==> src/rtl/cycler_pkg.sv <==
// Shared types and constants for the vector checker: FSM states, the default
// full-adder/logic vector table and field helpers for the default 8-bit layout.
package cycler_pkg;

    typedef enum logic [1:0] {
        StIdle,
        StIssue,
        StWait,
        StDone
    } state_e;

    localparam int unsigned DefaultDepth = 8;
    localparam int unsigned DefaultVecW  = 8;

    // {A,B,cin} -> {sum, carry, and, or, xor}
    function automatic logic [7:0] default_entry(input int unsigned idx);
        logic [7:0] v;
        case (idx)
            0:       v = 8'b000_00_000;
            1:       v = 8'b010_10_011;
            2:       v = 8'b100_10_011;
            3:       v = 8'b110_01_110;
            4:       v = 8'b001_10_000;
            5:       v = 8'b011_01_011;
            6:       v = 8'b101_01_011;
            7:       v = 8'b111_11_110;
            default: v = 8'h00;
        endcase
        return v;
    endfunction

    function automatic logic [2:0] default_stim(input logic [7:0] vec);
        return vec[7:5];
    endfunction

    function automatic logic [4:0] default_exp(input logic [7:0] vec);
        return vec[4:0];
    endfunction

endpackage

==> src/rtl/vector_table.sv <==
// DEPTH x VEC_W vector store: one write port, one registered read port.
// Contents survive reset; only the read register is cleared.
module vector_table
  import cycler_pkg::*;
#(
  parameter int unsigned VEC_W     = 8,
  parameter int unsigned DEPTH     = 8,
  parameter int unsigned AW        = 3,
  parameter string       INIT_FILE = ""
) (
  input  logic             clk_i,
  input  logic             rst_ni,
  input  logic             wr_en_i,
  input  logic [AW-1:0]    wr_addr_i,
  input  logic [VEC_W-1:0] wr_data_i,
  input  logic             rd_en_i,
  input  logic [AW-1:0]    rd_addr_i,
  output logic [VEC_W-1:0] rd_data_o
);

  localparam int unsigned ImgW = DEPTH * VEC_W;

  function automatic logic [ImgW-1:0] init_image();
    logic [ImgW-1:0] img;
    img = '0;
    if (INIT_FILE == "" && DEPTH == DefaultDepth && VEC_W == DefaultVecW) begin
      for (int i = 0; i < int'(DEPTH); i++) begin
        img[i*VEC_W +: VEC_W] = VEC_W'(default_entry(i));
      end
    end
    return img;
  endfunction

  // Flat storage so the power-up image can come from a single function.
  logic [ImgW-1:0]  mem_q = init_image();
  logic [VEC_W-1:0] rd_q;

  always_ff @(posedge clk_i) begin
    if (wr_en_i) begin
      mem_q[VEC_W*int'(wr_addr_i) +: VEC_W] <= wr_data_i;
    end
  end

  always_ff @(posedge clk_i or negedge rst_ni) begin
    if (!rst_ni) begin
      rd_q <= '0;
    end else if (rd_en_i) begin
      rd_q <= mem_q[VEC_W*int'(rd_addr_i) +: VEC_W];
    end
  end

  assign rd_data_o = rd_q;

endmodule

==> config.mk <==
export PLATFORM = ihp-sg13g2
export DESIGN_NAME = vector_table
export DESIGN_NICKNAME = d
export VERILOG_FILES = /design/src/rtl/cycler_pkg.sv /design/src/rtl/vector_table.sv
export SDC_FILE = /design/constraint.sdc
export NUM_CORES = 1
export LEC_CHECK = 0
export BUFFER_PORTS_ARGS = -buffer_cell sg13g2_buf_4
export CAP_MARGIN = 20
export CORE_MARGIN = 20
export CORE_UTILIZATION = 60
export CTS_CLUSTER_SIZE = 4
export DETAILED_ROUTE_END_ITERATION = 10
export PLACE_DENSITY = 0.89
export SLEW_MARGIN = 0
export SYNTH_ARGS = -nofsm -noshare
export SYNTH_HDL_FRONTEND = slang
export SYNTH_SLANG_ARGS = --single-unit
==> constraint.sdc <==
create_clock -name clk_i -period 1.25 [get_ports clk_i]
set_input_delay 0 -clock clk_i [delete_from_list [all_inputs] [get_ports clk_i]]
set_output_delay 0 -clock clk_i [all_outputs]
set_load 0.01 [all_outputs]
==> results of run 1 <==
## worst max-delay path by stage
stage                      start            to  slack [ps]  cells past startpoint
finish              wr_addr_i[0]     mem_q[41]         360                      6
global route        wr_addr_i[0]     mem_q[44]         340                      6
CTS                     mem_q[9]  rd_data_o[1]         480                      3
detailed placement  rd_addr_i[2]  rd_data_o[3]         320                      5
global placement    rd_addr_i[2]  rd_data_o[3]         340                      5
floorplan           rd_addr_i[2]  rd_data_o[0]         540                      5
## layer usage
metal,vias to the layer above,GRT usage [%]
Metal4,0,0
Metal3,31,11.01
Metal1,1054,-
Metal2,875,18.56
Metal5,-,0
## flip-flops by register name, summed over array words and instances, names as in the netlist
name       count
mem_q         64
rd_data_o      8
## cell type report
type | count | area (um^2)
clock inverters | 8 | 43.55
repair buffers | 49 | 645.9
tie cells | 64 | 464.5
flip-flops and latches | 72 | 3527
fillers | 373 | 2428
clock buffers | 17 | 391.9
multi-input cells | 131 | 2395
inverters | 2 | 10.89
## metrics by stage
step           std cells  hold WS (ps)  area (um^2)
2_1_floorplan        282         97.01         6626
3_3_place_gp         307         215.6         6864
3_5_place_dp         307         217.9         6864
4_1_cts              342         2.063         7463
5_1_grt              343         16.46         7479
6_report             343         18.84         7479
## logic make-up (layout without fill, tap and decap cells)
group,Yosys count,in the layout
flops,72,72
other cells,1,64
simple gates,19,19
buf+inv,15,76
mux,112,112
## cell usage after synthesis (all sizes together)
cell type  count  area, um^2
and2           8       72.58
and3           1       12.70
buf           13       228.6
dfrbpq        72        3527
inv            2       10.89
mux2         104        1887
mux4           8       304.8
nand2          2       21.77
nand2b         1       14.52
nand3          2       18.14
nand4          1       10.89
nor2           1       7.258
nor2b          1       12.70
nor3           2       32.66
tiehi          1       7.258
## report_power, final
group	internal (mW)	switching [mW]
registers	3.74	0.170
logic	0.535	0.251
clock network	0.984	0.634
total	5.26	1.06
## layout by cell type (no fill, tap or decap), drive strengths merged
cell type / count
mux2: 104
dfrbpq: 72
tiehi: 64
buf: 55
dlygate4sd3: 11
inv: 10
mux4: 8
and2: 8
nand2: 2
nor3: 2
nand3: 2
nand4: 1
nor2: 1
nand2b: 1
nor2b: 1
and3: 1
## what timing repair did
item                                    4_1_cts  5_1_grt
hold endpoints to repair                     80        2
endpoints found under the setup margin        0        0
hold buffers                                 10        1
## worst max-delay path: stages
cell and delay (ps):
dlygate4sd3_1 350, buf_4 110, inv_1 60, nor3_2 90, buf_1 280, mux2_1 230
==> run summary, run 1 <==
Status: finished, violations left
Failing checks: max-fanout violations
Vias/cell: 5.714
VDD IR max: 5848 uV
Hpwl dp: 6.871 mm
Area delta synth->final: 21.24%
Root buf cell: buf_4
Cell Area, Synth: 6169 um^2
Nets: 355
Total Wirelength: 9.611 mm
Resized cells post-CTS: 0
Avg Cell Area, Syn: 28.17 um^2
#FFs+latches synth: 72
Initial core utilization: 62.27%
# clock sinks: 72
Worst-Skew Late Latency: 340 ps
Yosys warning total: 1
Max clock buf depth: 2
Num CTS Buffers: 17
Hold Crit Class: in -> reg
Max Cap Viol: 0
Share of post-route cells with drive strength above 1: 14.58%
Antenna Cells: 0
Via count: 1960
Highest routed layer: Metal4
CORE AREA: 9907 um^2
Drt drc: 0
Crit Path Category: in -> reg
Chip Height: 141.4 um
Critical Path RT: 1470 ps
Hold depth: 3
GR Util All Layers: 7.155%
Row count: 26
Fin crit share: 71.31%
Largest net degree at the start of global routing: 17
Reg2reg start: mem_q[41]
Leak: 213.6 nW
RSZ-0062 raised after global routing: false
Count of final setup violators: 0
Gr ovfl total: 0
Post-CTS setup buffers: 0
Worst Clk Skew: 3.234 ps
Post-synthesis simple-gate area fraction: 3.294%
Clock-pin slew on the worst setup and hold paths: 30 ps
Routed Antenna Nets: 0
Hold Path Origin: rd_addr_i[0]
Tapcell count: 0
Post-synthesis sequential area ratio: 57.18%
CTS tree: built
Layout Utilization: 75.49%
Die W: 141.4 um
Final worst path period need: 891.3 ps
End of the worst hold path: rd_data_o[7]
Final Hold Fails: 0
Crit path DAT: 1110 ps
Worst slew pin tran: 310.6 ps
Endpoint class of the critical path: register
Wl on Metal2: 5.189 mm
Post-placement worst setup slack: 317.5 ps
CTS H-tree depth: 4
Worst r2r dst: rd_data_o[1]
Initial DRC Count: 106
Initial antenna violation count: 0
Slew HR: 87.61%
XOR/XNOR share of the synthesized area: 0%
Drt first pass iters: 4
Maximum achievable frequency: 1122 MHz
Vias in the first global route: 2156
First-pass GRT wire length: 14.93 mm
Max Slew Vio Count: 0
Setup TNS: 0 ps
R2R Setup Slk: 480 ps
Die area: 19990 um^2
Compound-Gate Fraction of Synth Area: 0%
Io pins: 26
Mux share of post-synthesis cell area: 35.53%
Pins over their fanout limit: 1
Library cells used by synthesis: 18
Port bufs: 25
Largest family of logic cells by synthesized area: multiplexers
CP Launch Type: input pin
RD Place Congestion: 0.4630
Pwr/cell area: 843.9 nW/um^2
Synthesized instance count: 219
Setup ws final: 358.7 ps
Metal3 WL post-DR: 4.268 mm
CP max FO: 8
Total power: 6.312 mW
Worst R2R Path Depth: 3
Metal4 wire length: 154 um
Wire length per cell: 28.02 um
Note: power is estimated with default switching activity, not from simulation.
==> run 2: changes to the inputs <==
Settings changed: CORE_UTILIZATION 60 to 53, PLACE_DENSITY 0.89 to 0.83.
Clock period 1.25 ns to 0.8 ns, I/O delays scaled along.
==> run 2 against run 1 <==
  * The run still ends with max-fanout violations unresolved
  * Critical path depth fell by 3
  * Sequential share of layout area fell by 1.1 points
  * Largest power group unchanged
  * Register-to-register slack got worse by 420 ps
  * Sequential cell count did not move
  * Utilization fell by 5.8 points
  * Hold slack improved by 1.2 ps
  * Highest routed layer unchanged
  * Setup slack got worse by 300 ps
  * Non-clock buffer count rose by 4
==> run summary, run 2 (synthesized netlist as in run 1, its figures left out) <==
Worst Clk Skew: 2.021 ps
Gr ovfl total: 0
Chip Height: 147.9 um
First-pass GRT wire length: 15.25 mm
Fin cells: 347
Failing checks: max-fanout violations
Hold Path Origin: rd_addr_i[1]
Total Wirelength: 9.921 mm
GR Util All Layers: 6.640%
Post-placement worst setup slack: -63.96 ps
Fin crit share: 92.60%
CORE AREA: 10970 um^2
Setup TNS: 0 ps
Critical Path RT: 1020 ps
Crit path DAT: 960 ps
CP Launch Type: register
Wire length per cell: 28.59 um
Layout Utilization: 69.73%
Row count: 27
Reg with most FFs: mem_q
Final worst path period need: 740.8 ps
Max clock buf depth: 2
Largest register FFs: 64
Antenna Cells: 0
CP max FO: 2
Tapcell count: 0
Port bufs: 25
Pwr/cell area: 1291 nW/um^2
Metal4 wire length: 54 um
Hold Crit Class: in -> reg
Status: finished, violations left
Metal3 WL post-DR: 4.213 mm
Commonest cells after routing, fill and taps aside: 104 x mux2_1, 72 x dfrbpq_1, 64 x tiehi
Hpwl dp: 7.018 mm
Initial core utilization: 56.22%
Initial DRC Count: 95
Via count: 1996
Crit Path Category: reg -> reg
R2R Setup Slk: 60 ps
RSZ-0062 raised after global routing: false
Share of post-route cells with drive strength above 1: 17.58%
# clock sinks: 72
CTS tree: built
Drt first pass iters: 4
Final Hold Fails: 0
Slew HR: 90.88%
Die W: 147.9 um
Max Cap Viol: 0
Pins over their fanout limit: 1
RD Place Congestion: 0.4934
Reg2reg start: mem_q[63]
Die area: 21870 um^2
Resized cells post-CTS: 0
Count of final setup violators: 0
Root buf cell: buf_4
Maximum achievable frequency: 1350 MHz
Clock-pin slew on the worst setup and hold paths: 30 ps
Worst-Skew Late Latency: 330 ps
Drt drc: 0
Area delta synth->final: 24.03%
Largest net degree at the start of global routing: 17
Endpoint class of the critical path: register
Vias/cell: 5.752
Initial antenna violation count: 0
Leak: 273.8 nW
CTS H-tree depth: 4
Setup ws final: 59.21 ps
Wl on Metal2: 5.654 mm
# placed instances: 311
Most common cell after layout, fill and taps aside: mux2_1
VDD IR max: 12730 uV
Worst slew pin tran: 228.7 ps
FILL cells: 450
Max Slew Vio Count: 0
Worst setup startpoint: mem_q[63]
Routed Antenna Nets: 0
Num CTS Buffers: 17
Nets: 359
Vias in the first global route: 2178
Post-CTS setup buffers: 0
Io pins: 26
## run 2: final timing paths
| check | end | depth (start not counted) |
|---|---|---|
| max | rd_data_o[7] | 3 |
| min | rd_data_o[3] | 3 |
| max reg2reg | rd_data_o[7] | 3 |
| min reg2reg | mem_q[29] | 1 |
| max in group asynchronous | rd_data_o[2] | 2 |
| min in group asynchronous | rd_data_o[4] | 2 |
## run 2: through the flow
step	cell area, um^2	hold WS (ps)	power (mW)
after floorplan	6626	97.01	6.938
after global placement	7036	214.2	7.331
after detailed placement	7036	217.6	7.381
after CTS	7635	4.440	9.927
after global routing	7651	7.476	10.21
final	7651	20.01	9.878
## run 2: per-layer routing
| metal | track usage [%] | part of all wire, % | up-vias |
|---|---|---|---|
| Metal5 | 0 | 0 | - |
| Metal4 | 0 | 0.54 | 0 |
| Metal3 | 10.12 | 42 | 20 |
| Metal2 | 17.34 | 57 | 925 |
| Metal1 | - | - | 1051 |
## run 2: critical path: stages, from the launching register on
cell	delay, ps
dfrbpq_1	180
mux2_1	120
mux4_1	210
mux2_1	120
## run 2: repair_timing
action	CTS	global route
endpoints found under the hold margin	80	2
endpoints found under the setup margin	0	0
hold buffers	10	1
## run 2: where the power goes
group,total (mW),switching (mW),internal (mW)
clock,2.51,0.969,1.54
combinational,1.26,0.395,0.861
sequential,6.12,0.277,5.84
## run 2: cell type report
type	count	area, um^2	area share (%)
flip-flops and latches	72	3527	46.10
clock buffers	17	391.9	5.122
repair buffers	53	818.3	10.69
clock inverters	8	43.55	0.5691
multi-input cells	131	2395	31.30
inverters	2	10.89	0.1423
tie cells	64	464.5	6.071
==> run 3: changes to the inputs <==
Settings changed: BUFFER_PORTS_ARGS -buffer_cell sg13g2_buf_4 to -buffer_cell sg13g2_buf_2.
==> run 3 against run 2 <==
  * The flow still finishes with violations (max-fanout violations)
  * Die area unchanged
  * Maximum frequency up 0.12%
  * First-iteration DRC count up 2.1%
  * Combinational power down 6%
  * Sequential cell count unchanged
  * Total power down 0.77%
  * Utilization down 1.3 points
  * Cell count up 1.2%
  * Non-clock buffer count up 4
  * Sequential share of layout area up 0.88 points
  * Critical endpoint is now rd_data_o[2]
  * Highest routed layer is now Metal5
==> run summary, run 3 (synthesized netlist as in run 1, its figures left out) <==
Io pins: 26
Pwr/cell area: 1306 nW/um^2
Critical Path RT: 1030 ps
Drt drc: 0
Clock-pin slew on the worst setup and hold paths: 30 ps
CTS tree: built
Root buf cell: buf_4
Maximum achievable frequency: 1351 MHz
DP Area: 6893 um^2
Area delta synth->final: 21.71%
Total power: 9.802 mW
Setup ws final: 60.06 ps
RD Place Congestion: 0.4903
Wl on Metal2: 5.076 mm
Leak: 276.1 nW
Vias in the first global route: 2229
Highest routed layer: Metal5
Routed Antenna Nets: 0
Clock Power Share: 25.6%
Crit Path Category: reg -> reg
Share of post-route cells with drive strength above 1: 17.95%
Metal4 wire length: 168 um
Max clock buf depth: 2
Final worst path period need: 739.9 ps
Resized cells post-CTS: 0
Via count: 1997
Slew HR: 91.98%
Pins over their fanout limit: 1
Hpwl dp: 7.130 mm
Worst Clk Skew: 6.747 ps
Gr ovfl total: 0
Smallest hold slack: 28.34 ps
P_sw: 1.634 mW
# clock sinks: 72
Post-placement worst setup slack: -68.91 ps
Worst-Skew Late Latency: 340 ps
Switch share: 16.67%
Max Slew Vio Count: 0
Count of final setup violators: 0
Row count: 27
Initial antenna violation count: 0
Crit path DAT: 960 ps
Reg2reg start: mem_q[58]
Comb pwr share: 12.0%
Largest net degree at the start of global routing: 17
Metal3 WL post-DR: 4.537 mm
First-pass GRT wire length: 15.24 mm
CP Launch Type: register
Antenna Cells: 0
Fin crit share: 92.49%
Wire length per cell: 27.89 um
Drt first pass iters: 4
Initial DRC Count: 97
RSZ-0062 raised after global routing: false
Most common cell after layout, fill and taps aside: mux2_1
GR Util All Layers: 6.644%
Failing checks: max-fanout violations
Commonest cells after routing, fill and taps aside: 104 x mux2_1, 72 x dfrbpq_1, 64 x tiehi
Total Wirelength: 9.791 mm
Worst slew pin tran: 201.2 ps
CTS H-tree depth: 4
Chip Height: 147.9 um
Largest register FFs: 64
Worst setup startpoint: mem_q[58]
Initial core utilization: 56.22%
Tapcell count: 0
CP max FO: 2
Num CTS Buffers: 17
Final Hold Fails: 0
Reg with most FFs: mem_q
Nets: 363
Die W: 147.9 um
CORE AREA: 10970 um^2
Hold Crit Class: in -> reg
Max Cap Viol: 0
VDD IR max: 13960 uV
Vias/cell: 5.689
Hold Path Origin: wr_addr_i[1]
Part of the power in registers: 62.4%
Endpoint class of the critical path: register
Port bufs: 25
Int Pwr: 8.168 mW
Final Instance Area: 7508 um^2
Post-CTS setup buffers: 0
Die area: 21870 um^2
Status: finished, violations left
-- run 3: cell count changes in the layout (fill, tap and decap cells not counted) --
cell	previous run	this run
buf_8	23	21
buf_4	31	4
buf_1	4	6
buf_2	1	32
-- run 3: worst paths after layout --
path / end / slack, ps / cells past startpoint
setup / recovery: rd_data_o[2] / 60 / 3
hold / removal: mem_q[27] / 30 / 3
setup reg to reg: rd_data_o[2] / 60 / 3
hold reg to reg: mem_q[5] / 320 / 1
max in group asynchronous: rd_data_o[1] / 460 / 2
min in group asynchronous: rd_data_o[2] / 310 / 2
-- run 3: stage by stage --
step | util [%] | setup TNS (ps) | std cells
CTS | 68.27 | 0 | 350
floorplan | - | 0 | 282
finish | 68.42 | 0 | 351
global placement | 62.81 | -198.7 | 315
detailed placement | 62.81 | -316.4 | 315
global route | 68.42 | 0 | 351
-- run 3: critical path: stages, from the launching register on --
cell and delay [ps]:
dfrbpq_1 190, mux2_1 130, mux4_1 190, mux2_1 110
-- run 3: power by group through the flow --
stage	sequential (mW)	combinational, mW	clock (mW)
CTS	6.13	1.18	2.54
detailed placement	6.17	1.14	0
global route	6.17	1.27	2.70
global placement	6.15	1.11	0
floorplan	6.07	0.866	0
finish	6.12	1.18	2.51
-- run 3: layout make-up --
| cell class | count | area (um^2) |
|---|---|---|
| Fill cell | 469 | 3466 |
| Clock buffer | 17 | 391.9 |
| Inverter | 2 | 10.89 |
| Sequential cell | 72 | 3527 |
| Clock inverter | 8 | 43.55 |
| Multi-Input combinational cell | 131 | 2395 |
| Timing Repair Buffer | 57 | 675.0 |
| Tie cell | 64 | 464.5 |
-- run 3: metal layers --
| metal | track usage (%) | up-vias |
|---|---|---|
| Metal4 | 0 | 2 |
| Metal3 | 10.36 | 29 |
| Metal5 | 0 | - |
| Metal1 | - | 1053 |
| Metal2 | 17.04 | 913 |
-- run 3: timing repair --
action,4_1_cts,5_1_grt
hold buffers,10,1
endpoints found under the setup margin,0,0
hold endpoints to repair,69,1
